`config.mk`:
```
export PLATFORM = asap7
export DESIGN_NAME = mem_stage
export DESIGN_NICKNAME = d
export VERILOG_FILES = /design/src/rtl/mem_stage.sv
export SDC_FILE = /design/constraint.sdc
export NUM_CORES = 1
export LEC_CHECK = 0
export ABC_CLOCK_PERIOD_IN_PS = 820
export BUFFER_PORTS_ARGS = -buffer_cell BUFx2_ASAP7_75t_R
export CAP_MARGIN = 0
export CORE_ASPECT_RATIO = 1.1
export CORE_MARGIN = 1
export CORE_UTILIZATION = 30
export CORNER = TC
export DETAILED_ROUTE_END_ITERATION = 6
export GPL_TIMING_DRIVEN = 0
export PLACE_DENSITY = 0.57
export SLEW_MARGIN = 40
export SYNTH_ARGS = -nofsm -noshare
export SYNTH_HDL_FRONTEND = slang
export SYNTH_SLANG_ARGS = --single-unit
```
`constraint.sdc`:
```
# times in ps, capacitances in fF
create_clock -name clk -period 820 [get_ports clk]
set_input_delay 246 -clock clk [delete_from_list [all_inputs] [get_ports clk]]
set_output_delay 246 -clock clk [all_outputs]
set_load 2 [all_outputs]
```
`src/rtl/mem_stage.sv`:
```
// Memory-access stage plus MEM/WB register: routes loads/stores to data memory
// or the peripheral bridge, and stalls the pipeline while a bridge access is pending.
module mem_stage #(
  parameter logic [31:0] DM_BASE        = 32'h0000_0000,
  parameter logic [31:0] DM_SIZE        = 32'h0000_3000,
  parameter int          BRIDGE_TIMEOUT = 15
) (
  input  logic        clk,
  input  logic        rst,
  input  logic        ex_valid,
  input  logic [31:0] ex_exout,
  input  logic [31:0] ex_store_data,
  input  logic [4:0]  ex_rw,
  input  logic [4:0]  ex_wb_ctrl,
  input  logic        ex_mem_read,
  input  logic        ex_mem_write,
  output logic [31:0] dm_addr,
  output logic [31:0] dm_wdata,
  output logic [3:0]  dm_be,
  output logic        dm_we,
  output logic        pr_req,
  output logic        pr_we,
  output logic [31:0] pr_addr,
  output logic [31:0] pr_wdata,
  output logic [3:0]  pr_be,
  input  logic        pr_ready,
  input  logic [31:0] pr_rdata,
  output logic        mem_stall,
  output logic        wb_valid,
  output logic [4:0]  wb_ctrl,
  output logic [31:0] wb_exout,
  output logic [4:0]  wb_rw,
  output logic        wb_addr_in_dm,
  output logic [31:0] wb_prrd,
  output logic        addr_err,
  output logic        bus_err
);

  localparam logic [7:0] TIMEOUT_C = 8'(BRIDGE_TIMEOUT);

  typedef enum logic {S_IDLE, S_WAIT} state_t;

  state_t      state_q, state_d;
  logic [7:0]  cnt_q, cnt_d;

  logic        wb_valid_q, wb_valid_d;
  logic [4:0]  wb_ctrl_q, wb_ctrl_d;
  logic [31:0] wb_exout_q, wb_exout_d;
  logic [4:0]  wb_rw_q, wb_rw_d;
  logic        wb_addr_in_dm_q, wb_addr_in_dm_d;
  logic [31:0] wb_prrd_q, wb_prrd_d;
  logic        addr_err_q, addr_err_d;
  logic        bus_err_q, bus_err_d;

  logic [31:0] dm_off;
  logic        in_dm, is_byte, is_half, aligned;
  logic        mem_op, addr_fault, bridge_go;
  logic        complete, timeout;
  logic [3:0]  be;
  logic [31:0] wdata;

  // Offset compare keeps the window check free of a constant lower bound.
  assign dm_off     = ex_exout - DM_BASE;
  assign in_dm      = dm_off < DM_SIZE;
  assign is_byte    = ex_wb_ctrl[2];
  assign is_half    = ex_wb_ctrl[1] & ~ex_wb_ctrl[2];
  assign aligned    = is_byte | (is_half ? ~ex_exout[0] : (ex_exout[1:0] == 2'b00));
  assign mem_op     = ex_valid & (ex_mem_read | ex_mem_write);
  assign addr_fault = mem_op & ~aligned;
  assign bridge_go  = mem_op & ~in_dm & aligned;

  always_comb begin
    be    = 4'b1111;
    wdata = ex_store_data;
    if (is_byte) begin
      be    = 4'b0001 << ex_exout[1:0];
      wdata = {4{ex_store_data[7:0]}};
    end else if (is_half) begin
      be    = ex_exout[1] ? 4'b1100 : 4'b0011;
      wdata = {2{ex_store_data[15:0]}};
    end
  end

  assign dm_addr  = {ex_exout[31:2], 2'b00};
  assign dm_wdata = wdata;
  assign dm_be    = be;
  assign dm_we    = ex_valid & ex_mem_write & in_dm & aligned;

  assign pr_req   = bridge_go;
  assign pr_we    = bridge_go & ex_mem_write;
  assign pr_addr  = ex_exout;
  assign pr_wdata = wdata;
  assign pr_be    = be;

  always_comb begin
    state_d  = state_q;
    cnt_d    = cnt_q;
    complete = 1'b0;
    timeout  = 1'b0;
    case (state_q)
      S_IDLE: begin
        if (bridge_go) begin
          if (pr_ready) begin
            complete = 1'b1;
          end else begin
            state_d = S_WAIT;
            cnt_d   = 8'd1;
          end
        end
      end
      S_WAIT: begin
        if (pr_ready) begin
          complete = 1'b1;
          state_d  = S_IDLE;
          cnt_d    = 8'd0;
        end else if (cnt_q == TIMEOUT_C) begin
          complete = 1'b1;
          timeout  = 1'b1;
          state_d  = S_IDLE;
          cnt_d    = 8'd0;
        end else begin
          cnt_d = cnt_q + 8'd1;
        end
      end
      default: begin
        state_d = S_IDLE;
        cnt_d   = 8'd0;
      end
    endcase
  end

  assign mem_stall = bridge_go & ~complete;

  // Stalls and empty slots both enter MEM/WB as bubbles; payload fields hold.
  always_comb begin
    wb_valid_d      = 1'b0;
    wb_ctrl_d       = 5'd0;
    wb_exout_d      = wb_exout_q;
    wb_rw_d         = wb_rw_q;
    wb_addr_in_dm_d = wb_addr_in_dm_q;
    wb_prrd_d       = wb_prrd_q;
    addr_err_d      = 1'b0;
    bus_err_d       = 1'b0;
    if (ex_valid && !mem_stall) begin
      wb_valid_d      = 1'b1;
      wb_ctrl_d       = {ex_wb_ctrl[4] & ~addr_fault & ~timeout, ex_wb_ctrl[3:0]};
      wb_exout_d      = ex_exout;
      wb_rw_d         = ex_rw;
      wb_addr_in_dm_d = in_dm;
      if (complete) begin
        wb_prrd_d = timeout ? 32'd0 : pr_rdata;
      end
      addr_err_d      = addr_fault;
      bus_err_d       = timeout;
    end
  end

  always_ff @(posedge clk) begin
    if (rst) begin
      state_q         <= S_IDLE;
      cnt_q           <= 8'd0;
      wb_valid_q      <= 1'b0;
      wb_ctrl_q       <= 5'd0;
      wb_exout_q      <= 32'd0;
      wb_rw_q         <= 5'd0;
      wb_addr_in_dm_q <= 1'b0;
      wb_prrd_q       <= 32'd0;
      addr_err_q      <= 1'b0;
      bus_err_q       <= 1'b0;
    end else begin
      state_q         <= state_d;
      cnt_q           <= cnt_d;
      wb_valid_q      <= wb_valid_d;
      wb_ctrl_q       <= wb_ctrl_d;
      wb_exout_q      <= wb_exout_d;
      wb_rw_q         <= wb_rw_d;
      wb_addr_in_dm_q <= wb_addr_in_dm_d;
      wb_prrd_q       <= wb_prrd_d;
      addr_err_q      <= addr_err_d;
      bus_err_q       <= bus_err_d;
    end
  end

  assign wb_valid      = wb_valid_q;
  assign wb_ctrl       = wb_ctrl_q;
  assign wb_exout      = wb_exout_q;
  assign wb_rw         = wb_rw_q;
  assign wb_addr_in_dm = wb_addr_in_dm_q;
  assign wb_prrd       = wb_prrd_q;
  assign addr_err      = addr_err_q;
  assign bus_err       = bus_err_q;

endmodule

```
* Yosys cells after proc, flatten, opt, wreduce, memory -nomap -nowiden
Cells that the tools add are included.
** Storage, ports and cells
- Register bits :: 87
- Latch bits :: 0
- Memory bits (writable) :: 0
- Bits in read-only memories :: 0
- Output and inout bits :: 218
- Logic and storage cells :: 70
- Memories kept :: 0
** Cells by class
- Add/subtract/negate cells :: 1
- Multipliers :: 0
- Divide/modulo/power cells :: 0
- Order comparisons :: 1
- Eq/ne operators :: 3
- Shifts and indexed selects :: 1
- Mux-type cells :: 25
- Bitwise logic cells :: 23
- Reduce and logical (&&, ||, !) cells :: 6
** Operator list (number)
- 32-bit two-way mux :: 3
- 32-bit by 14-bit < comparator with 1-bit output (second input constant) :: 1
- 8-bit two-way mux :: 4
- 8-bit one-hot mux with 2 select lines :: 1
- 1-bit AND :: 12
- 1-bit two-way mux :: 12
- 4-bit two-way mux :: 3
- 1-bit NOT :: 9
- 8-bit by 1-bit adder with 8-bit output (second input constant) :: 1
- 8-bit by 4-bit == test with 1-bit output (second input constant) :: 1
- 2-bit != test (second input constant) :: 2
- 1-bit one-hot mux with 2 select lines :: 2
- 2-bit AND reduction :: 2
- 1-bit by 2-bit left shift with 4-bit output (first input constant) :: 1
- 2-bit logical NOT :: 1
- 1-bit bitwise OR :: 2
- 2-bit OR reduction :: 1
- 1-bit logical AND :: 1
- 1-bit logical NOT :: 1

* Longest topological paths before layout
Gate-level depths: netlist of run 1.
- Depth in word-level cells :: 13
- Mapped depth :: 8
- Gate-level depth less buffers :: 5

* Worst setup path after synthesis of run 1
No wires, ideal clock.
- Kind :: input to output
- Start point :: in ex_exout[18]
- End point :: out mem_stall
- Data arrival time :: 457.6 ps
- Required time :: 574.0 ps
- Setup slack :: 116.4 ps
- Cell stages on the path :: 7
- Buffers on the path :: 2
- Cell sequence :: OR4x1 > AOI211x1 > AOI221x1 > NAND2x1 > BUFx6f > BUFx6f > INVx1
** Between the ends
- Longest elaborated chain between the ends :: 8
** Ends and longest elaborated chain
- start, declared :: line 11 : input logic [31:0] ex_exout,
- 32-bit by 14-bit < comparator with 1-bit output (*) :: line 64 : assign in_dm = dm_off < DM_SIZE;
- 1-bit NOT (*) :: line 70 : assign bridge_go = mem_op & ~in_dm & aligned;
- 1-bit AND (*) (2 in a row) :: line 70
- 1-bit two-way mux :: line 102 : if (bridge_go) begin
- 1-bit one-hot mux with 2 select lines :: line 100 : case (state_q)
- 1-bit NOT :: line 132 : assign mem_stall = bridge_go & ~complete;
- 1-bit AND (*) :: line 132
- end, declared :: line 28 : output logic mem_stall,
Every way passes the cells marked *; elsewhere a longest branch is shown, timed or not.

* Final worst setup path of run 1
Ends and elaborated chain as after synthesis.

==> results of run 1 <==
-- through the flow --
stage	cell area (sq um)	cells	total power (W)	hold WS, ps	utilization
6_report	106	1067	0.000321	53.3	0.422
5_1_grt	106	1067	0.000332	55.2	0.422
4_1_cts	106	1067	0.000325	53.5	0.422
3_5_place_dp	104	1051	0.000240	53.3	0.414
3_3_place_gp	104	1051	0.000241	53.4	0.414
2_1_floorplan	76.3	604	0.000200	50.9	-
-- cell usage after synthesis, drive strengths merged --
master / n
NOR3: 1
OR2: 6
AO221: 4
BUF: 150
OR3: 11
INV: 93
AOI22: 2
NAND2: 9
AOI211: 2
OA21: 13
AO211: 1
OR4: 8
AO31: 32
TIELO: 1
AO32: 1
DFFHQN: 87
NOR2: 40
AND2: 27
AND4: 32
OAI21: 5
AOI221: 41
AOI21: 4
OA211: 2
AND3: 7
AND5: 1
OR5: 1
AO21: 22
-- final cells by class --
class / instances / area, sq um / area share
multi-input combinational: 272 / 35.2 / 0.334
buffer: 150 / 11.6 / 0.110
tap: 122 / 3.56 / 0.0337
clock inverter: 4 / 0.408 / 0.00387
tie: 2 / 0.0875 / 0.000829
clock buffer: 12 / 1.59 / 0.0151
inverter: 93 / 4.07 / 0.0385
sequential: 87 / 25.4 / 0.240
timing repair buffer: 325 / 23.7 / 0.224
-- worst paths after layout --
kind                end    startpoint  cells past startpoint
max reg2reg  wb_prrd[7]      cnt_q[0]                      7
max           mem_stall  ex_exout[18]                      9
min            cnt_q[3]      cnt_q[3]                      1
min reg2reg    cnt_q[3]      cnt_q[3]                      1
-- sequential cells by signal, summed over array words and instances (netlist names) --
signal and flops:
state_q 1, wb_exout 32, wb_valid 1, cnt_q 8, wb_addr_in_dm 1, bus_err 1, addr_err 1, wb_ctrl 5
wb_rw 5, wb_prrd 32
-- report_power, final --
part           internal [W]   total, W  switching [W]  leakage (nW)
registers          0.000134   0.000137     0.00000382          19.5
clock network     0.0000394  0.0000869      0.0000475          2.58
logic             0.0000468  0.0000971      0.0000502          65.9
total              0.000220   0.000321       0.000101          87.9
-- layer usage --
layer  share of wire  vias to the layer above  routed length [um]  track usage
M1                 -                     2605                   -            -
M2              0.37                     3238                 812        0.162
M3              0.44                      458                 960        0.151
M4              0.10                      206                 227       0.0421
M5             0.083                        0                 180       0.0396
M6                 0                        0                   0            0
M7                 0                        -                   0            0
-- worst max-delay path: stages --
cell	delay, ps
BUFx2	22
OR4x1	42
AOI211x1	44
AOI221x1	56
NAND2x1	33
BUFx6f	29
BUFx6f	25
INVx1	10
BUFx2	22
-- cell families after synthesis --
family	Yosys count
buffers and inverters	243
and+or+nand+nor	143
AOI/OAI and AO/OA	129
DFF	87
other	1
==> flow_metrics.env, run 1 <==
export IMPL_ctsHoldBuffers=0
export IMPL_area_growth_pct=38.4
export IMPL_cts_tree="built"
export IMPL_final_cell_mix="464 x BUFx2, 93 x INVx1, 87 x DFFHQNx1"
export IMPL_first_global_vias=6472
export IMPL_start_util=0.305
export IMPL_leakage_nw=87.9
export IMPL_arrival_ps=535
export IMPL_drv_slew=0
export IMPL_min_period_ps=781
export IMPL_synthSimpleGateAreaFrac=0.174
export IMPL_power_density_mw_per_mm2=3040
export IMPL_num_vias=6507
export IMPL_diodes=0
export IMPL_grtUsageTotal=0.0799
export IMPL_synth_compound_area_share=0.288
export IMPL_syn_area_sq_um=76.3
export IMPL_htreeDepth=3
export IMPL_drive_above_1_share=0.608
export IMPL_rsz0062_at_grt="no"
export IMPL_clock_latency_ps=65
export IMPL_synth_fa_ha_area_frac=0
export IMPL_totalNegativeSetupSlack_ps=0
export IMPL_num_rows=61
export IMPL_drt_pass1_iterations=3
export IMPL_fmax_mhz=1280
export IMPL_setup_slack_ps=38.7
export IMPL_finalCritPeriodShare=0.953
export IMPL_grt_pass1_wl_mm=3.27
export IMPL_grt_max_degree=16
export IMPL_worstPathMaxFanout=10
export IMPL_numCtsBuffers=9
export IMPL_rrSetupSlack_ps=457
export IMPL_postRouteAntennaNets=0
export IMPL_clk_pin_slew_worst_paths_ps=27
export IMPL_clock_sinks=87
export IMPL_io_pins=330
export IMPL_postCtsSetupRepairBufs=0
export IMPL_hold_viol_final=0
export IMPL_nFillCells=1360
export IMPL_start_kind="input pin"
export IMPL_synth_largest_area_cell="DFFHQNx1"
export IMPL_globalplace_congestion=0.582
export IMPL_drt_wl_total_mm=2.18
export IMPL_fp_dieW_um=17.2
export IMPL_relSlewSlack=0.728
export IMPL_root_buffer="BUFx4"
export IMPL_cp_end_kind="output port"
export IMPL_portBuffers=325
export IMPL_synth_top_area_share=0.333
export IMPL_setup_viol=0
export IMPL_skew_ps=3.77
export IMPL_ir_worst_vdd_uv=1030
export IMPL_max_cap_violations=0
export IMPL_synth_seq_cells=87
export IMPL_cts_resized=0
export IMPL_synth_xor_area_frac=0
export IMPL_final_common_cell="BUFx2"
export IMPL_die_area_sq_um=322
export IMPL_grt_ovfl_total=0
export IMPL_ys_types=31
export IMPL_yosysWarnings=1
export IMPL_outcome="finished clean"
export IMPL_dp_slack_ps=40.4
export IMPL_core_sq_um=250
export IMPL_syn_inst=603
export IMPL_drtIter0Drc=71
export IMPL_wl_per_cell_um=2.04
export IMPL_finalNetCount=1052
export IMPL_holdCritPathClass="flop to flop"
export IMPL_synth_comb_area_leader="compound AO/OA/AOI/OAI gates"
export IMPL_viasPerCell=6.10
export IMPL_hpwl_mm=1.79
export IMPL_clk_path_buf_depth=2
export IMPL_yosysSeqAreaShare=0.333
export IMPL_worst_pin_slew_ps=87.0
export IMPL_synthTopCellsByArea="DFFHQNx1 33%, BUFx2 13%, AOI221x1 11%, AO31x2 9.8%, INVx1 5.3%"
export IMPL_worst_setup_path_type="input pin to output port"
export IMPL_cp_required_ps=574
export IMPL_syn_avg_cell_area_sq_um=0.126
export IMPL_route_detailed_drc=0
export IMPL_die_h_um=18.7
Power figures use the tool's default switching activity.
==> run 2: changes to the inputs <==
--- a/config.mk
+++ b/config.mk
@@ -10,11 +10,11 @@
 export CAP_MARGIN = 0
 export CORE_ASPECT_RATIO = 1.1
 export CORE_MARGIN = 1
-export CORE_UTILIZATION = 30
+export CORE_UTILIZATION = 51
 export CORNER = TC
 export DETAILED_ROUTE_END_ITERATION = 6
 export GPL_TIMING_DRIVEN = 0
-export PLACE_DENSITY = 0.57
+export PLACE_DENSITY = 0.88
 export SLEW_MARGIN = 40
 export SYNTH_ARGS = -nofsm -noshare
 export SYNTH_HDL_FRONTEND = slang
==> flow_metrics.env, run 2 (synthesis results as in run 1) <==
export IMPL_outcome="finished clean"
export IMPL_drt_pass1_iterations=4
export IMPL_clk_pin_slew_worst_paths_ps=27
export IMPL_wl_m2_um=709
export IMPL_ir_worst_vdd_uv=1030
export IMPL_ctsHoldBuffers=0
export IMPL_r2r_cells=7
export IMPL_cts_resized=0
export IMPL_finalPower_w=0.000310
export IMPL_timing_hold_ws_ps=52.3
export IMPL_multiInputGateArea_sq_um=35.2
export IMPL_die_area_sq_um=202
export IMPL_nFillCells=706
export IMPL_diodes=0
export IMPL_start_kind="input pin"
export IMPL_finalCritPeriodShare=0.944
export IMPL_fmax_mhz=1290
export IMPL_power_density_mw_per_mm2=2970
export IMPL_grt_ovfl_total=0
export IMPL_start_util=0.518
export IMPL_rrSetupSlack_ps=462
export IMPL_arrival_ps=528
export IMPL_drive_above_1_share=0.608
export IMPL_root_buffer="BUFx4"
export IMPL_worstSetupEndpoint="mem_stall"
export IMPL_first_global_vias=6391
export IMPL_holdCritPathClass="flop to flop"
export IMPL_worst_pin_slew_ps=91.7
export IMPL_grt_max_degree=16
export IMPL_area_growth_pct=37.2
export IMPL_rsz0062_at_grt="no"
export IMPL_clk_path_buf_depth=2
export IMPL_worst_setup_path_type="input pin to output port"
export IMPL_globalplace_congestion=0.608
export IMPL_hold_viol_final=0
export IMPL_leakage_nw=87.3
export IMPL_htreeDepth=3
export IMPL_cts_tree="built"
export IMPL_viasPerCell=6.49
export IMPL_max_cap_violations=0
export IMPL_m4_length_um=356
export IMPL_totalNegativeSetupSlack_ps=0
export IMPL_route_detailed_drc=0
export IMPL_dr_wl_m3_um=985
export IMPL_postRouteAntennaNets=0
export IMPL_r2r_start="cnt_q[2]"
export IMPL_num_vias=6741
export IMPL_drtIter0Drc=112
export IMPL_wl_per_cell_um=2.10
export IMPL_final_common_cell="BUFx2"
export IMPL_worstPathMaxFanout=10
export IMPL_io_pins=330
export IMPL_portBuffers=325
export IMPL_clock_latency_ps=64
export IMPL_core_sq_um=147
export IMPL_cp_end_kind="output port"
export IMPL_num_rows=47
export IMPL_r2r_end="wb_prrd[14]"
export IMPL_drt_wl_total_mm=2.19
export IMPL_finalInstanceArea_sq_um=105
export IMPL_cp_required_ps=574
export IMPL_die_h_um=14.8
export IMPL_skew_ps=4.00
export IMPL_fp_dieW_um=13.7
export IMPL_setup_viol=0
export IMPL_finalNetCount=1052
export IMPL_postCtsSetupRepairBufs=0
export IMPL_dpl_cell_area_sq_um=103
export IMPL_min_period_ps=774
export IMPL_hpwl_mm=1.83
export IMPL_drv_slew=0
export IMPL_grt_pass1_wl_mm=3.27
export IMPL_grtUsageTotal=0.127
export IMPL_clock_sinks=87
export IMPL_numCtsBuffers=9
export IMPL_cp_startpoint="ex_exout[17]"
export IMPL_relSlewSlack=0.714
export IMPL_ff_latch_area_sq_um=25.4
export IMPL_final_cell_mix="464 x BUFx2, 93 x INVx1, 87 x DFFHQNx1"
run 2: worst min path at each step:
stage,startpoint,depth (start not counted),end
after global placement,cnt_q[3],1,cnt_q[3]
after global routing,cnt_q[3],1,cnt_q[3]
after CTS,cnt_q[3],1,cnt_q[3]
after detailed placement,cnt_q[3],1,cnt_q[3]
final,cnt_q[3],1,cnt_q[3]
after floorplan,cnt_q[3],1,cnt_q[3]
run 2: routing by layer:
metal	vias to the layer above	global-route usage	share of wire
M6	0	0	0
M2	3385	0.257	0.32
M7	-	0	0
M3	594	0.240	0.45
M1	2605	-	-
M5	0	0.0526	0.061
M4	157	0.0773	0.16
run 2: layout make-up:
| cell class | count | share of cell area |
|---|---|---|
| Clock buffer | 11 | 0.0110 |
| Multi-Input combinational cell | 272 | 0.337 |
| Sequential cell | 87 | 0.243 |
| Buffer | 150 | 0.111 |
| Clock inverter | 5 | 0.00669 |
| Tap cell | 94 | 0.0262 |
| Timing Repair Buffer | 325 | 0.227 |
| Inverter | 93 | 0.0389 |
| Tie cell | 2 | 0.000836 |
run 2: critical path: stages:
cell and delay [ps]:
BUFx2 21, OR4x1 40, AOI211x1 42, AOI221x1 55, NAND2x1 33, BUFx6f 29, BUFx6f 25, INVx1 9
BUFx2 22
run 2: stage by stage:
stage	utilization	std cells	worst slack, ps
5_1_grt	0.710	1039	32.9
6_report	0.710	1039	46.1
3_3_place_gp	0.697	1023	49.6
4_1_cts	0.710	1039	46.9
3_5_place_dp	0.697	1023	46.5
2_1_floorplan	-	604	116
run 2: power breakdown:
group          leakage (nW)  internal, W  switching [W]   total, W
Combinational          65.9    0.0000468      0.0000509  0.0000978
Clock                  1.93    0.0000280      0.0000468  0.0000748
Sequential             19.5     0.000134     0.00000395   0.000138
Total                  87.3     0.000208       0.000102   0.000310
==> run 3: changes to the inputs <==
--- a/config.mk
+++ b/config.mk
@@ -13,7 +13,6 @@
 export CORE_UTILIZATION = 51
 export CORNER = TC
 export DETAILED_ROUTE_END_ITERATION = 6
-export GPL_TIMING_DRIVEN = 0
 export PLACE_DENSITY = 0.88
 export SLEW_MARGIN = 40
 export SYNTH_ARGS = -nofsm -noshare
==> constraint.sdc (replaced) <==
# times in ps, capacitances in fF
create_clock -name clk -period 820 [get_ports clk]
set_input_delay 246 -clock clk [delete_from_list [all_inputs] [get_ports clk]]
set_output_delay 246 -clock clk [all_outputs]
set_load 10 [all_outputs]
==> flow_metrics.env, run 3 (synthesis results as in run 1) <==
export IMPL_power_switching_w=0.000160
export IMPL_switching_share=0.429
export IMPL_timing_hold_ws_ps=53.0
export IMPL_fp_dieW_um=13.7
export IMPL_worstPathMaxFanout=7
export IMPL_portBuffers=327
export IMPL_ctsHoldBuffers=0
export IMPL_diodes=0
export IMPL_start_util=0.518
export IMPL_p_int_w=0.000212
export IMPL_postCtsSetupRepairBufs=0
export IMPL_clk_path_buf_depth=2
export IMPL_dr_wl_m3_um=913
export IMPL_arrival_ps=476
export IMPL_viasPerCell=6.93
export IMPL_start_kind="input pin"
export IMPL_clock_sinks=87
export IMPL_totalNegativeSetupSlack_ps=0
export IMPL_route_detailed_drc=0
export IMPL_finalNetCount=912
export IMPL_drt_pass1_iterations=4
export IMPL_outcome="finished clean"
export IMPL_cts_resized=0
export IMPL_die_h_um=14.8
export IMPL_leakage_nw=76.4
export IMPL_io_pins=330
export IMPL_htreeDepth=3
export IMPL_cp_required_ps=574
export IMPL_grtUsageTotal=0.118
export IMPL_hpwl_mm=1.62
export IMPL_core_sq_um=147
export IMPL_area_growth_pct=23.3
export IMPL_finalPower_w=0.000372
export IMPL_root_buffer="BUFx4"
export IMPL_cts_tree="built"
export IMPL_skew_ps=4.17
export IMPL_wl_m2_um=664
export IMPL_power_clock_fraction=0.231
export IMPL_drv_slew=0
export IMPL_globalplace_congestion=0.665
export IMPL_drt_wl_total_mm=2.04
export IMPL_setup_viol=0
export IMPL_fmax_mhz=1380
export IMPL_final_common_cell="BUFx2"
export IMPL_pwr_share_seq=0.371
export IMPL_finalCritPeriodShare=0.881
export IMPL_numCtsBuffers=9
export IMPL_drive_above_1_share=0.541
export IMPL_hold_viol_final=0
export IMPL_holdPathStages=1
export IMPL_cp_end_kind="output port"
export IMPL_power_density_mw_per_mm2=3960
export IMPL_holdCritPathClass="flop to flop"
export IMPL_num_vias=6220
export IMPL_clk_pin_slew_worst_paths_ps=26
export IMPL_die_area_sq_um=202
export IMPL_max_cap_violations=0
export IMPL_min_period_ps=722
export IMPL_drtIter0Drc=77
export IMPL_ir_worst_vdd_uv=1180
export IMPL_final_cell_mix="326 x BUFx2, 92 x INVx1, 87 x DFFHQNx1"
export IMPL_clock_latency_ps=66
export IMPL_combPwrFrac=0.398
export IMPL_relSlewSlack=0.449
export IMPL_postRouteAntennaNets=0
export IMPL_first_global_vias=5891
export IMPL_grt_ovfl_total=0
export IMPL_worst_pin_slew_ps=176
export IMPL_m4_length_um=335
export IMPL_wl_per_cell_um=2.27
export IMPL_num_rows=47
export IMPL_grt_max_degree=46
export IMPL_r2r_cells=6
export IMPL_grt_pass1_wl_mm=3.02
export IMPL_worst_setup_path_type="input pin to output port"
export IMPL_rsz0062_at_grt="no"
run 3: changes by cell type in the layout (fill, tap and decap cells not counted), moves of 2 or more:
cell	change
BUFx6f	-8
BUFx2	-138
BUFx3	+6
INVx5	-2
run 3: final cells by class:
cell class / instances / area (sq um)
clock buffer: 12 / 1.68
clock inverter: 3 / 0.262
fill: 692 / 53.3
inverter: 93 / 4.08
multi-input combinational: 272 / 35.2
sequential: 87 / 25.4
tap: 94 / 2.74
tie: 2 / 0.0875
timing repair buffer: 335 / 24.6
run 3: metal layers:
layer,part of all wire,vias up,global-route usage
M7,0,-,0
M6,0,0,0
M5,0.062,0,0.0534
M4,0.16,162,0.0777
M3,0.45,589,0.215
M2,0.33,3145,0.241
M1,-,2324,-
run 3: power groups by stage:
stage / Sequential (W) / Combinational (W) / Clock (W)
final: 0.000138 / 0.000148 / 0.0000859
after CTS: 0.000138 / 0.000148 / 0.0000866
after global placement: 0.000143 / 0.000148 / 0
after global routing: 0.000138 / 0.000151 / 0.0000908
after detailed placement: 0.000143 / 0.000148 / 0
after floorplan: 0.000142 / 0.000121 / 0
run 3: worst max-delay path, stage by stage:
cell and delay [ps]:
BUFx2 21, OR4x1 41, AOI211x1 41, AOI221x1 50
NAND2x1 28, INVx1 11, BUFx2 36
run 3: through the flow:
stage	util	std cells	area, sq um	worst slack (ps)
6_report	0.638	898	94.0	97.7
5_1_grt	0.638	898	94.0	83.7
4_1_cts	0.638	898	94.0	96.7
3_5_place_dp	0.625	883	92.0	96.1
3_3_place_gp	0.625	883	92.0	99.9
2_1_floorplan	-	604	76.3	90.4
run 3: path summary, 6_finish.rpt:
kind                      from          end  slack, ps
setup / recovery  ex_exout[18]    mem_stall         98
hold / removal        cnt_q[3]     cnt_q[3]         53
setup reg to reg      cnt_q[0]  wb_prrd[17]        378
hold reg to reg       cnt_q[3]     cnt_q[3]         53
